$ cat src/rtl/key_event_ctrl.sv
// key_event_ctrl: debounces the scanner key code into press / repeat / release
// events and queues them in a small first-word-fall-through FIFO for the host.
// Optional feature macro: KEY_REPEAT_EN builds the auto-repeat logic; without
// it a held key produces only its press event and its release event.
module key_event_ctrl #(
    parameter int CLK_PER_MS      = 1000,
    parameter int DEBOUNCE_MS     = 20,
    parameter int REPEAT_DELAY_MS = 500,
    parameter int REPEAT_RATE_MS  = 100,
    parameter int FIFO_DEPTH      = 4
) (
    input  logic                          clk_1mhz,
    input  logic                          reset,
    input  logic [7:0]                    key_code,
    input  logic                          rd_en,
    input  logic                          ovf_clr,
    output logic [8:0]                    rd_data,
    output logic [$clog2(FIFO_DEPTH):0]   fifo_cnt,
    output logic                          key_irq,
    output logic                          overflow
);

    localparam int PW = (CLK_PER_MS > 1) ? $clog2(CLK_PER_MS) : 1;
    localparam int AW = $clog2(FIFO_DEPTH);
    localparam int CW = AW + 1;
    localparam logic [PW-1:0] PS_TC    = PW'(CLK_PER_MS - 1);
    localparam logic [7:0]    DB_TGT   = 8'(DEBOUNCE_MS);
    localparam logic [CW-1:0] FULL_CNT = CW'(FIFO_DEPTH);
`ifdef KEY_REPEAT_EN
    localparam logic [11:0]   DELAY_TGT = 12'(REPEAT_DELAY_MS);
    localparam logic [11:0]   RATE_TGT  = 12'(REPEAT_RATE_MS);
`endif

    typedef enum logic [1:0] {
        S_IDLE     = 2'd0,
        S_DEBOUNCE = 2'd1,
        S_HELD     = 2'd2,
        S_RELEASE  = 2'd3
    } state_t;

    state_t          state_q, state_d;
    logic [7:0]      kc_q;
    logic [PW-1:0]   presc_q, presc_d;
    logic [7:0]      cand_q, cand_d;
    logic [7:0]      db_cnt_q, db_cnt_d;
`ifdef KEY_REPEAT_EN
    logic [11:0]     rep_cnt_q, rep_cnt_d;
    logic            first_q, first_d;
`endif
    logic            tick_s;
    logic            push_s;
    logic [8:0]      push_data_s;

    logic [8:0]      mem_q [FIFO_DEPTH];
    logic [AW-1:0]   wr_ptr_q, wr_ptr_d;
    logic [AW-1:0]   rd_ptr_q, rd_ptr_d;
    logic [CW-1:0]   cnt_q, cnt_d;
    logic            overflow_q, overflow_d;
    logic            key_irq_q, key_irq_d;
    logic            pop_s, full_s, wr_s, drop_s;

    assign tick_s = (presc_q == PS_TC);

    // Prescaler next value: count up to the terminal count, then wrap to zero.
    always_comb begin
        presc_d = presc_q;
        if (tick_s) begin
            presc_d = {PW{1'b0}};
        end else begin
            presc_d = presc_q + PW'(1);
        end
    end

    // Debounce / repeat FSM: next state, counters and event push request.
    always_comb begin
        state_d     = state_q;
        cand_d      = cand_q;
        db_cnt_d    = db_cnt_q;
        push_s      = 1'b0;
        push_data_s = 9'h000;
`ifdef KEY_REPEAT_EN
        rep_cnt_d   = rep_cnt_q;
        first_d     = first_q;
`endif
        case (state_q)
            S_IDLE: begin
                if (kc_q != 8'hFF) begin
                    cand_d   = kc_q;
                    db_cnt_d = 8'h00;
                    state_d  = S_DEBOUNCE;
                end else begin
                    state_d  = S_IDLE;
                end
            end
            S_DEBOUNCE: begin
                if (kc_q != cand_q) begin
                    if (kc_q == 8'hFF) begin
                        state_d  = S_IDLE;
                    end else begin
                        cand_d   = kc_q;
                        db_cnt_d = 8'h00;
                    end
                end else if (db_cnt_q == DB_TGT) begin
                    push_s      = 1'b1;
                    push_data_s = {1'b0, cand_q};
                    state_d     = S_HELD;
`ifdef KEY_REPEAT_EN
                    rep_cnt_d   = 12'h000;
                    first_d     = 1'b0;
`endif
                end else if (tick_s) begin
                    db_cnt_d = db_cnt_q + 8'd1;
                end else begin
                    db_cnt_d = db_cnt_q;
                end
            end
            S_HELD: begin
                if (kc_q != cand_q) begin
                    db_cnt_d = 8'h00;
                    state_d  = S_RELEASE;
                end else begin
`ifdef KEY_REPEAT_EN
                    // The first repeat waits the long delay, later ones the rate.
                    if (rep_cnt_q == (first_q ? RATE_TGT : DELAY_TGT)) begin
                        push_s      = 1'b1;
                        push_data_s = {1'b0, cand_q};
                        rep_cnt_d   = 12'h000;
                        first_d     = 1'b1;
                    end else if (tick_s) begin
                        rep_cnt_d = rep_cnt_q + 12'd1;
                    end else begin
                        rep_cnt_d = rep_cnt_q;
                    end
`else
                    state_d = S_HELD;
`endif
                end
            end
            S_RELEASE: begin
                // A bounce back to the held key resumes repeat timing where it was.
                if (kc_q == cand_q) begin
                    state_d = S_HELD;
                end else if (db_cnt_q == DB_TGT) begin
                    push_s      = 1'b1;
                    push_data_s = {1'b1, cand_q};
                    state_d     = S_IDLE;
                end else if (tick_s) begin
                    db_cnt_d = db_cnt_q + 8'd1;
                end else begin
                    db_cnt_d = db_cnt_q;
                end
            end
            default: begin
                state_d = S_IDLE;
            end
        endcase
    end

    // FIFO control: a push into a full FIFO is kept only when a pop frees a slot.
    always_comb begin
        pop_s    = rd_en && (cnt_q != {CW{1'b0}});
        full_s   = (cnt_q == FULL_CNT);
        wr_s     = push_s && (!full_s || pop_s);
        drop_s   = push_s && full_s && !pop_s;
        wr_ptr_d = wr_s  ? (wr_ptr_q + AW'(1)) : wr_ptr_q;
        rd_ptr_d = pop_s ? (rd_ptr_q + AW'(1)) : rd_ptr_q;
        case ({wr_s, pop_s})
            2'b10:   cnt_d = cnt_q + CW'(1);
            2'b01:   cnt_d = cnt_q - CW'(1);
            default: cnt_d = cnt_q;
        endcase
        if (drop_s) begin
            overflow_d = 1'b1;
        end else if (ovf_clr) begin
            overflow_d = 1'b0;
        end else begin
            overflow_d = overflow_q;
        end
        key_irq_d = (cnt_d != {CW{1'b0}});
    end

    // State, counters, input register and FIFO bookkeeping registers.
    always_ff @(posedge clk_1mhz or posedge reset) begin
        if (reset) begin
            state_q    <= S_IDLE;
            kc_q       <= 8'hFF;
            presc_q    <= {PW{1'b0}};
            cand_q     <= 8'hFF;
            db_cnt_q   <= 8'h00;
`ifdef KEY_REPEAT_EN
            rep_cnt_q  <= 12'h000;
            first_q    <= 1'b0;
`endif
            wr_ptr_q   <= {AW{1'b0}};
            rd_ptr_q   <= {AW{1'b0}};
            cnt_q      <= {CW{1'b0}};
            overflow_q <= 1'b0;
            key_irq_q  <= 1'b0;
        end else begin
            state_q    <= state_d;
            kc_q       <= key_code;
            presc_q    <= presc_d;
            cand_q     <= cand_d;
            db_cnt_q   <= db_cnt_d;
`ifdef KEY_REPEAT_EN
            rep_cnt_q  <= rep_cnt_d;
            first_q    <= first_d;
`endif
            wr_ptr_q   <= wr_ptr_d;
            rd_ptr_q   <= rd_ptr_d;
            cnt_q      <= cnt_d;
            overflow_q <= overflow_d;
            key_irq_q  <= key_irq_d;
        end
    end

    // Event storage: written at the tail on every accepted push.
    always_ff @(posedge clk_1mhz or posedge reset) begin
        if (reset) begin
            for (int i = 0; i < FIFO_DEPTH; i++) begin
                mem_q[i] <= 9'h000;
            end
        end else if (wr_s) begin
            mem_q[wr_ptr_q] <= push_data_s;
        end
    end

    assign rd_data  = (cnt_q == {CW{1'b0}}) ? 9'h1FF : mem_q[rd_ptr_q];
    assign fifo_cnt = cnt_q;
    assign key_irq  = key_irq_q;
    assign overflow = overflow_q;

endmodule

$ cat config.mk
export PLATFORM = ihp-sg13g2
export DESIGN_NAME = key_event_ctrl
export DESIGN_NICKNAME = d
export VERILOG_FILES = /design/src/rtl/key_event_ctrl.sv
export SDC_FILE = /design/constraint.sdc
export NUM_CORES = 1
export LEC_CHECK = 0
export ABC_AREA = 1
export BUFFER_PORTS_ARGS = -buffer_cell sg13g2_buf_2
export CORE_MARGIN = 20
export CORE_UTILIZATION = 45
export CTS_BUF_LIST = sg13g2_buf_8
export CTS_CLUSTER_DIAMETER = 100
export DETAILED_ROUTE_END_ITERATION = 7
export GPL_TIMING_DRIVEN = 0
export SLEW_MARGIN = 20
export SYNTH_ARGS = -nofsm -noshare
export SYNTH_HDL_FRONTEND = slang
export SYNTH_SLANG_ARGS = --single-unit
export TNS_END_PERCENT = 10
$ cat constraint.sdc
create_clock -name clk_1mhz -period 2.4 [get_ports clk_1mhz]
set_input_delay 0.24 -clock clk_1mhz [delete_from_list [all_inputs] [get_ports clk_1mhz]]
set_output_delay 0.24 -clock clk_1mhz [all_outputs]
set_load 0.02 [all_outputs]
==> results of run 1 <==
==> Yosys cell counts, types with 3 or more instances <==
library cell,count,area share
nor2_2,4,0.0061
nor2_1,30,0.031
nand2_1,69,0.071
xnor2_1,15,0.031
dfrbpq_1,81,0.56
o21ai_1,63,0.081
buf_4,4,0.0082
nand3_1,16,0.020
buf_1,7,0.0072
inv_1,58,0.044
nand4_1,5,0.0077
a21oi_1,24,0.031
inv_2,3,0.0031
buf_8,4,0.013
a21o_1,9,0.016
mux2_1,3,0.0077
nor3_1,10,0.013
nand2b_1,12,0.015
nand2_2,6,0.0092
==> metal layers <==
layer   GRT usage  up-vias  wire [um]
Metal5          0        -          0
Metal2      0.151     1366       6360
Metal3     0.0995       42       5040
Metal1          -     1643          -
Metal4   0.000671        0        174
==> cell families after synthesis <==
family | Yosys count | synth area share
flip-flops | 81 | 0.559
AO/OA/AOI/OAI | 99 | 0.133
AND/OR/NAND/NOR | 162 | 0.190
XOR/XNOR | 16 | 0.0327
buffers and inverters | 77 | 0.0775
multiplexers | 3 | 0.00767
==> power by group through the flow <==
stage | clock (mW) | combinational [mW] | sequential, mW
after floorplan | 0 | 0.0594 | 1.86
after global placement | 0 | 0.0761 | 1.87
after detailed placement | 0 | 0.0859 | 1.86
after CTS | 0.926 | 0.0863 | 1.84
after global routing | 0.983 | 0.0954 | 1.84
final | 0.906 | 0.0855 | 1.84
==> critical path, stage by stage (launching register included) <==
cell and delay [ps]:
dfrbpq_1 210, xnor2_1 110, nand2_1 90, nor2_2 120, nand2_2 90, nor2b_2 50, nand3_1 130, nand2_2 80
nand2_2 80, inv_2 50, nand3_1 80, buf_4 100, buf_1 160, buf_8 120, buf_1 160, o21ai_1 130
==> cell type report <==
cell class | instances | area share
clock buffer | 17 | 0.0500
sequential | 81 | 0.495
timing repair buffer | 54 | 0.0545
multi-input combinational | 280 | 0.322
clock inverter | 15 | 0.0102
buffer | 16 | 0.0265
inverter | 61 | 0.0421
==> state kept, by name (all words and copies together), names as in the netlist, 3 cells and up <==
signal / flops
mem_q: 36
kc_q: 8
db_cnt_q: 8
cand_q: 8
presc_q: 10
fifo_cnt: 3
==> path summary, 6_finish.rpt <==
| path | endpoint | slack [ps] | cells past startpoint |
|---|---|---|---|
| setup / recovery | mem_q[33] | 490 | 15 |
| hold / removal | kc_q[6] | 120 | 2 |
| setup reg to reg | mem_q[33] | 490 | 15 |
| hold reg to reg | presc_q[0] | 280 | 1 |
| max in group asynchronous | mem_q[24] | 1510 | 5 |
| min in group asynchronous | cand_q[7] | 510 | 4 |
==> results.tsv, run 1 <==
stage	metric	value	unit
routing	total wire length	11600	um
routing	drt pass-1 iters	4	
timing	Worst Skew	6.69	ps
critical_path	critical path arrival	2000	ps
power	total power	2.83	mW
power	Psw	0.435	mW
grt	largest net degree at the start of global routing	17	
grt	number of global-route vias before repair	3231	
timing	crit share post-route	0.794	
cts	Root Driver	buf_8	
cts	CTS tree	built	
power	Int Pwr	2.40	mW
grt	first-pass GRT wire length	19100	um
finish	most frequent cells in the layout	dfrbpq_1, inv_1, nand2_1	
routing	DRT iter0 DRCs	162	
cts	TritonCTS Buffers	17	
logic_synthesis	sequential area share after synthesis	0.559	
grt	initial antenna violation count	0	
critical_path	worst-path fanout max	8	
logic_synthesis	syn avg cell area	16.2	um^2
finish	most common cell after layout, fill and taps aside	dfrbpq_1	
place	final RePlAce weighted congestion	0.478	
place	area post-placement	7540	um^2
cts	# clock sinks	81	
cts	Worst-Skew Late Latency	230	ps
critical_path	required time of the critical path	2490	ps
logic_synthesis	Synth Flop Type	dfrbpq_1	
timing	worst hold slack	118	ps
timing	post-route setup slack	494	ps
critical_path	critical path class	register to register	
floorplan	die height	166	um
finish	final cell count without fillers	524	
power	Lkg Pwr	482	nW
logic_synthesis	Synth warnings	1	
grt	GRT overflow	0	
routing	# DRC	0	
floorplan	Placeable Area	15200	um^2
floorplan	IO Pins	26	
run	Max Cap Viol	0	
logic_synthesis	#FFs+latches synth	81	
place	placed cells	492	
power	Sequential Power Share	0.650	
finish	flip-flop and latch area	3970	um^2
timing	max-fanout violation count	1	
critical_path	critical path launch point type	register	
floorplan	die area	27400	um^2
timing	FMAX	525	MHz
timing	Pins Over Slew Limit	0	
critical_path	Worst Setup End Kind	register	
timing	Slew headroom	0.888	
floorplan	Initial Utilization	0.468	
floorplan	die width	166	um
routing	Post-DRT Antenna Nets	0	
power	combinational power share	0.030	
finish	multi-input logic area	2580	um^2
place	Port Buffers	25	
place	post-placement setup slack	501	ps
cts	Hold Buf Count CTS	0	
critical_path	R2R Path Start	kc_q[3]	
finish	Nets	523	
critical_path	Critical Path Start	kc_q[3]	
grt	Tot GR Track Use	0.0613	
cts	H-tree Lvls	4	
routing	post-DR wirelength/cell	22.1	um
logic_synthesis	instance count of the mapped netlist	438	
cts	Reg clk slew, reported paths	30	ps
power	clock power share	0.320	
cts	CTS max path bufs	2	
min_path	HP Class	input port to register	
finish	diodes inserted	0	
timing	slew at the pin closest to its max-slew limit	281	ps
routing	vias per std cell	5.82	
finish	Filler Cell Count	872	
logic_synthesis	Synth cell types	30	
timing	setup TNS	0	ps
power	Power Dens Cells	353	nW/um^2
routing	Vias	3051	
place	DPL Wire Length	8800	um
status	status	finished with violations	
finish	share of cells above drive strength 1	0.128	
logic_synthesis	synthesized cell area	7100	um^2
floorplan	# rows	32	
power	Net Sw Frac	0.154	
timing	Final Setup Violations	0	
timing	RSZ-0062 raised after global routing	false	
finish	Layout Cell Area excl Fill	8020	um^2
timing	min Tclk post-route	1910	ps
finish	Final Util	0.529	
finish	Area growth syn-to-layout	13.0	%
min_path	hold path start	key_code[6]	
cts	Post-CTS Setup Bufs	0	
logic_synthesis	Post-Syn Nets	450	
power	Peak VDD IR	4.20	mV
floorplan	Tap Count	0	
status	failing checks	max-fanout violations	
cts	CTS resizes	0	
timing	Fin. Hold Viols	0	
Note: power is estimated with default switching activity, not from simulation.
==> inputs of run 2 (changes only) <==
--- a/config.mk
+++ b/config.mk
@@ -13,6 +13,7 @@
 export CTS_CLUSTER_DIAMETER = 100
 export DETAILED_ROUTE_END_ITERATION = 7
 export GPL_TIMING_DRIVEN = 0
+export PLACE_DENSITY = 0.67
 export SLEW_MARGIN = 20
 export SYNTH_ARGS = -nofsm -noshare
 export SYNTH_HDL_FRONTEND = slang
==> constraint.sdc (replaced) <==
create_clock -name clk_1mhz -period 1.7 [get_ports clk_1mhz]
set_input_delay 0.17 -clock clk_1mhz [delete_from_list [all_inputs] [get_ports clk_1mhz]]
set_output_delay 0.17 -clock clk_1mhz [all_outputs]
set_load 0.02 [all_outputs]
==> run 2 against run 1 <==
Net effect:
- the run still ends with max-fanout violations unresolved
- via count increased by 5.7%
- highest routed layer unchanged
- clock-buffer cell count unchanged
- first-iteration DRC count decreased by 11%
- largest cell class unchanged
- routed wire length up 9.1%
- critical path type unchanged
- sequential cell count is the same
- worst hold slack lost 73 ps
- clock skew hardly changed
==> results.tsv, run 2 (synthesis gave the netlist of run 1 again) <==
stage	metric	value	unit
timing	FMAX	590	MHz
floorplan	Placeable Area	15200	um^2
critical_path	critical path arrival	1800	ps
critical_path	R2R Path Start	cand_q[2]	
finish	Area growth syn-to-layout	21.6	%
timing	Final Setup Violations	0	
floorplan	die width	166	um
critical_path	required time of the critical path	1800	ps
finish	Nets	547	
finish	diodes inserted	0	
power	Power Dens Cells	465	nW/um^2
timing	slew at the pin closest to its max-slew limit	314	ps
place	DPL Wire Length	8910	um
critical_path	Critical Path, Cell by Cell	xnor2_1 > nand2_1 > nor2_2 > nand2_2 > nor2b_2 > nand3_1 > buf_2 > nand2_2 > nand2_2 > inv_2 > nand3_1 > buf_4 > buf_16 > buf_16 > buf_16 > nand2_1 > o21ai_1	
power	Peak VDD IR	5.95	mV
cts	CTS max path bufs	2	
power	Lkg Pwr	460	nW
cts	# clock sinks	81	
cts	CTS tree	built	
grt	Tot GR Track Use	0.0625	
grt	first-pass GRT wire length	19600	um
timing	RSZ-0062 raised after global routing	true	
floorplan	die area	27400	um^2
critical_path	Worst Setup End Kind	register	
floorplan	Tap Count	0	
timing	max-fanout violation count	1	
min_path	hold path start	key_code[4]	
critical_path	critical path's slowest cell	dfrbpq_2	
place	final RePlAce weighted congestion	0.485	
timing	setup TNS	0	ps
cts	TritonCTS Buffers	17	
routing	# DRC	0	
finish	biggest regs	mem_q (36), presc_q (10)	
routing	Post-DRT Antenna Nets	0	
finish	share of cells above drive strength 1	0.164	
timing	Slew headroom	0.875	
critical_path	critical path class	register to register	
status	failing checks	max-fanout violations	
timing	crit share post-route	0.997	
status	status	finished with violations	
cts	Worst-Skew Late Latency	230	ps
place	Port Buffers	25	
cts	Reg clk slew, reported paths	30	ps
grt	initial antenna violation count	0	
critical_path	worst-path fanout max	8	
floorplan	# rows	32	
floorplan	Initial Utilization	0.468	
floorplan	die height	166	um
finish	Layout Cell Area excl Fill	8630	um^2
floorplan	IO Pins	26	
cts	Hold Buf Count CTS	0	
cts	H-tree Lvls	4	
grt	largest net degree at the start of global routing	17	
run	Max Cap Viol	0	
routing	vias per std cell	5.88	
routing	drt pass-1 iters	4	
finish	Largest Register	mem_q	
routing	Vias	3224	
grt	GRT overflow	0	
finish	max reg flops	36	
timing	Pins Over Slew Limit	0	
critical_path	Max stage delay on crit path	200	ps
routing	post-DR wirelength/cell	23.0	um
timing	Worst Skew	6.66	ps
routing	DRT iter0 DRCs	144	
routing	total wire length	12600	um
place	area post-placement	7540	um^2
min_path	HP Class	input port to register	
timing	min Tclk post-route	1700	ps
cts	Root Driver	buf_8	
timing	Fin. Hold Viols	0	
critical_path	Critical Path Start	cand_q[2]	
finish	most common cell after layout, fill and taps aside	dfrbpq_1	
grt	number of global-route vias before repair	3205	
finish	most frequent cells in the layout	dfrbpq_1, inv_1, nand2_1	
critical_path	critical path launch point type	register	
[run 2: cell types whose count changed in the layout (fill, tap and decap cells not counted), sizes merged]
cell / previous run / this run
buf: 87 / 111
[run 2: critical path, delay by kind of cell, from the launching register on]
family | cells | cell delay [ps]
compound gates | 1 | 70
xor+xnor | 1 | 90
buf+inv | 6 | 490
simple gates | 9 | 710
flops | 1 | 200
[run 2: cell type report]
type                       instances  area, um^2
inverter                          61         339
clock buffer                      17         401
timing repair buffer              78         936
multi-input combinational        280        2590
buffer                            16         299
sequential                        81        3980
clock inverter                    15        81.6
fill                             810        6520
[run 2: stage by stage]
stage                     instances  setup WS [ps]   util  hold slack (ps)  power [mW]
after floorplan                 438            404      -              221        2.70
after global placement          463            193  0.483              272        2.73
after detailed placement        493           -200  0.498              278        2.75
after CTS                       534          -18.8  0.537             34.3        4.03
after global routing            548           -126  0.570             17.9        4.14
final                           548           4.78  0.570             45.2        4.02
[run 2: routing by layer]
metal,GRT usage,wire length (um)
Metal3,0.0969,5220
Metal2,0.160,7110
Metal5,0,0
Metal4,0,293
[run 2: report_power, final]
group          switching (mW)  internal, mW
Sequential             0.0168          2.59
Clock                   0.528         0.754
Combinational          0.0784        0.0510
[run 2: worst paths after layout]
check                      slack (ps)         end  depth (start not counted)
hold reg to reg                   290    mem_q[0]                          2
setup reg to reg                    5    mem_q[7]                         17
hold / removal                     50     kc_q[4]                          2
max in group asynchronous         760   mem_q[17]                          5
setup / recovery                    5    mem_q[7]                         17
min in group asynchronous         500  presc_q[6]                          4
[run 2: timing repair]
action	4_1_cts	5_1_grt
hold endpoints to repair	0	0
setup buffers	9	17
pin swaps	3	25
gates resized for setup	16	33
endpoints found under the setup margin	31	35
==> inputs of run 3 (changes only) <==
--- a/config.mk
+++ b/config.mk
@@ -12,7 +12,6 @@
 export CTS_BUF_LIST = sg13g2_buf_8
 export CTS_CLUSTER_DIAMETER = 100
 export DETAILED_ROUTE_END_ITERATION = 7
-export GPL_TIMING_DRIVEN = 0
 export PLACE_DENSITY = 0.67
 export SLEW_MARGIN = 20
 export SYNTH_ARGS = -nofsm -noshare
==> run 3 against run 2 <==
Net effect:
- the run still ends with max-fanout violations unresolved
- clock skew fell by 1.8 ps
- power fell by 0.72%
- clock power barely moved
- utilization fell by 4.6 points
- maximum frequency rose by 9.9%
- die area did not move
- register-to-register slack improved by 150 ps
- sequential power barely moved
- via count fell by 4.6%
- sequential cell count did not move
- critical path type unchanged
- largest cell class unchanged
- highest routed layer unchanged
==> results.tsv, run 3 (synthesis gave the netlist of run 1 again) <==
stage	metric	value	unit
status	status	finished with violations	
status	failing checks	max-fanout violations	
timing	setup TNS	0	ps
cts	CTS tree	built	
cts	TritonCTS Buffers	17	
grt	initial antenna violation count	0	
cts	CTS max path bufs	2	
finish	Largest Register	mem_q	
timing	min Tclk post-route	1540	ps
critical_path	critical path launch point type	register	
floorplan	die width	166	um
floorplan	IO Pins	26	
floorplan	# rows	32	
power	Power Dens Cells	503	nW/um^2
routing	Post-DRT Antenna Nets	0	
power	Sequential Power Share	0.652	
critical_path	critical path class	register to register	
finish	Area growth syn-to-layout	11.7	%
place	DPL Wire Length	8230	um
critical_path	critical path arrival	1630	ps
floorplan	Initial Utilization	0.468	
cts	# clock sinks	81	
power	combinational power share	0.030	
cts	Hold Buf Count CTS	0	
run	Max Cap Viol	0	
critical_path	worst-path fanout max	6	
grt	largest net degree at the start of global routing	17	
finish	diodes inserted	0	
floorplan	die height	166	um
finish	Nets	518	
timing	Slew headroom	0.892	
timing	Pins Over Slew Limit	0	
finish	share of cells above drive strength 1	0.133	
routing	total wire length	10800	um
place	Port Buffers	25	
grt	first-pass GRT wire length	17700	um
routing	Vias	3076	
cts	H-tree Lvls	4	
finish	most frequent cells in the layout	dfrbpq_1, inv_1, nand2_1	
power	clock power share	0.318	
cts	Reg clk slew, reported paths	30	ps
routing	post-DR wirelength/cell	20.8	um
routing	DRT iter0 DRCs	136	
cts	Worst-Skew Late Latency	230	ps
finish	Filler Cell Count	838	
timing	Fin. Hold Viols	0	
routing	vias per std cell	5.93	
critical_path	required time of the critical path	1790	ps
min_path	HP Class	input port to register	
timing	Final Setup Violations	0	
place	final RePlAce weighted congestion	0.484	
timing	crit share post-route	0.907	
finish	Layout Cell Area excl Fill	7930	um^2
grt	number of global-route vias before repair	3097	
power	Net Sw Frac	0.151	
power	Lkg Pwr	493	nW
timing	RSZ-0062 raised after global routing	false	
floorplan	Tap Count	0	
power	Int Pwr	3.39	mW
timing	Worst Skew	4.88	ps
critical_path	Worst Setup End Kind	register	
routing	wire length on Metal2	5820	um
floorplan	Placeable Area	15200	um^2
timing	worst hold slack	49.2	ps
timing	slew at the pin closest to its max-slew limit	271	ps
finish	max reg flops	36	
routing	drt pass-1 iters	4	
power	Peak VDD IR	6.39	mV
floorplan	die area	27400	um^2
routing	Metal3 wire length	4900	um
cts	Root Driver	buf_8	
routing	Detail Route Metal4 WL	99	um
timing	FMAX	648	MHz
grt	Tot GR Track Use	0.0566	
timing	max-fanout violation count	1	
power	Psw	0.601	mW
routing	# DRC	0	
place	area post-placement	7420	um^2
grt	GRT overflow	0	
finish	biggest regs	mem_q (36), presc_q (10)	
finish	most common cell after layout, fill and taps aside	dfrbpq_1	
-- run 3: cell count changes in the layout (fill, tap and decap cells not counted) --
cell	delta
nand2b_1	+1
buf_1	-18
nand2_2	-1
dfrbpq_2	-8
nand2b_2	-1
dfrbpq_1	+8
buf_8	-1
buf_2	+2
nand2_1	+1
buf_16	-12
-- run 3: power groups by stage --
stage | clock, mW | combinational [mW] | sequential, mW
detailed placement | 0 | 0.119 | 2.63
floorplan | 0 | 0.0839 | 2.62
finish | 1.27 | 0.119 | 2.60
CTS | 1.29 | 0.119 | 2.60
global route | 1.36 | 0.133 | 2.60
global placement | 0 | 0.116 | 2.62
-- run 3: worst max-delay path: stages (launching register included) --
cell and delay [ps]:
dfrbpq_1 210, xnor2_1 110, nand2_1 80, nor2_2 110, nand2_2 90, nor2b_2 50
nand3_1 110, nand2_2 80, nand2_2 80, inv_2 50, nand3_1 160, buf_1 170
o21ai_1 110
-- run 3: path summary, 6_finish.rpt --
check | startpoint | to | slack [ps] | cells past startpoint
min | key_code[4] | kc_q[4] | 50 | 2
min reg2reg | presc_q[1] | presc_q[1] | 280 | 1
max in group asynchronous | reset | rd_ptr_q[0] | 1010 | 4
max reg2reg | kc_q[2] | mem_q[32] | 160 | 12
min in group asynchronous | reset | kc_q[4] | 200 | 2
max | kc_q[2] | mem_q[32] | 160 | 12
-- run 3: final cells by class --
class | count | area, um^2 | share of cell area
Clock buffer | 17 | 401 | 0.0506
Clock inverter | 15 | 81.6 | 0.0103
Inverter | 61 | 339 | 0.0428
Multi-Input combinational cell | 280 | 2580 | 0.326
Sequential cell | 81 | 3970 | 0.500
Timing Repair Buffer | 65 | 555 | 0.0700
-- run 3: metrics by stage --
| stage | instances | total power [mW] | setup slack (ps) | utilization |
|---|---|---|---|---|
| after floorplan | 438 | 2.70 | 404 | - |
| after global placement | 485 | 2.74 | 183 | 0.489 |
| after detailed placement | 485 | 2.74 | 130 | 0.489 |
| after CTS | 517 | 4.01 | 118 | 0.521 |
| after global routing | 519 | 4.10 | 0.798 | 0.523 |
| final | 519 | 3.99 | 158 | 0.523 |
-- run 3: metal layers --
| layer | up-vias | global-route usage | part of all wire |
|---|---|---|---|
| Metal1 | 1634 | - | - |
| Metal2 | 1408 | 0.135 | 0.54 |
| Metal3 | 34 | 0.0952 | 0.45 |
| Metal4 | 0 | 0 | 0.0092 |
| Metal5 | - | 0 | 0 |
-- run 3: what timing repair did --
| action | in CTS | in global routing |
|---|---|---|
| gates resized for setup | 0 | 3 |
| setup endpoints to repair | 0 | 12 |
| setup buffers | 0 | 2 |
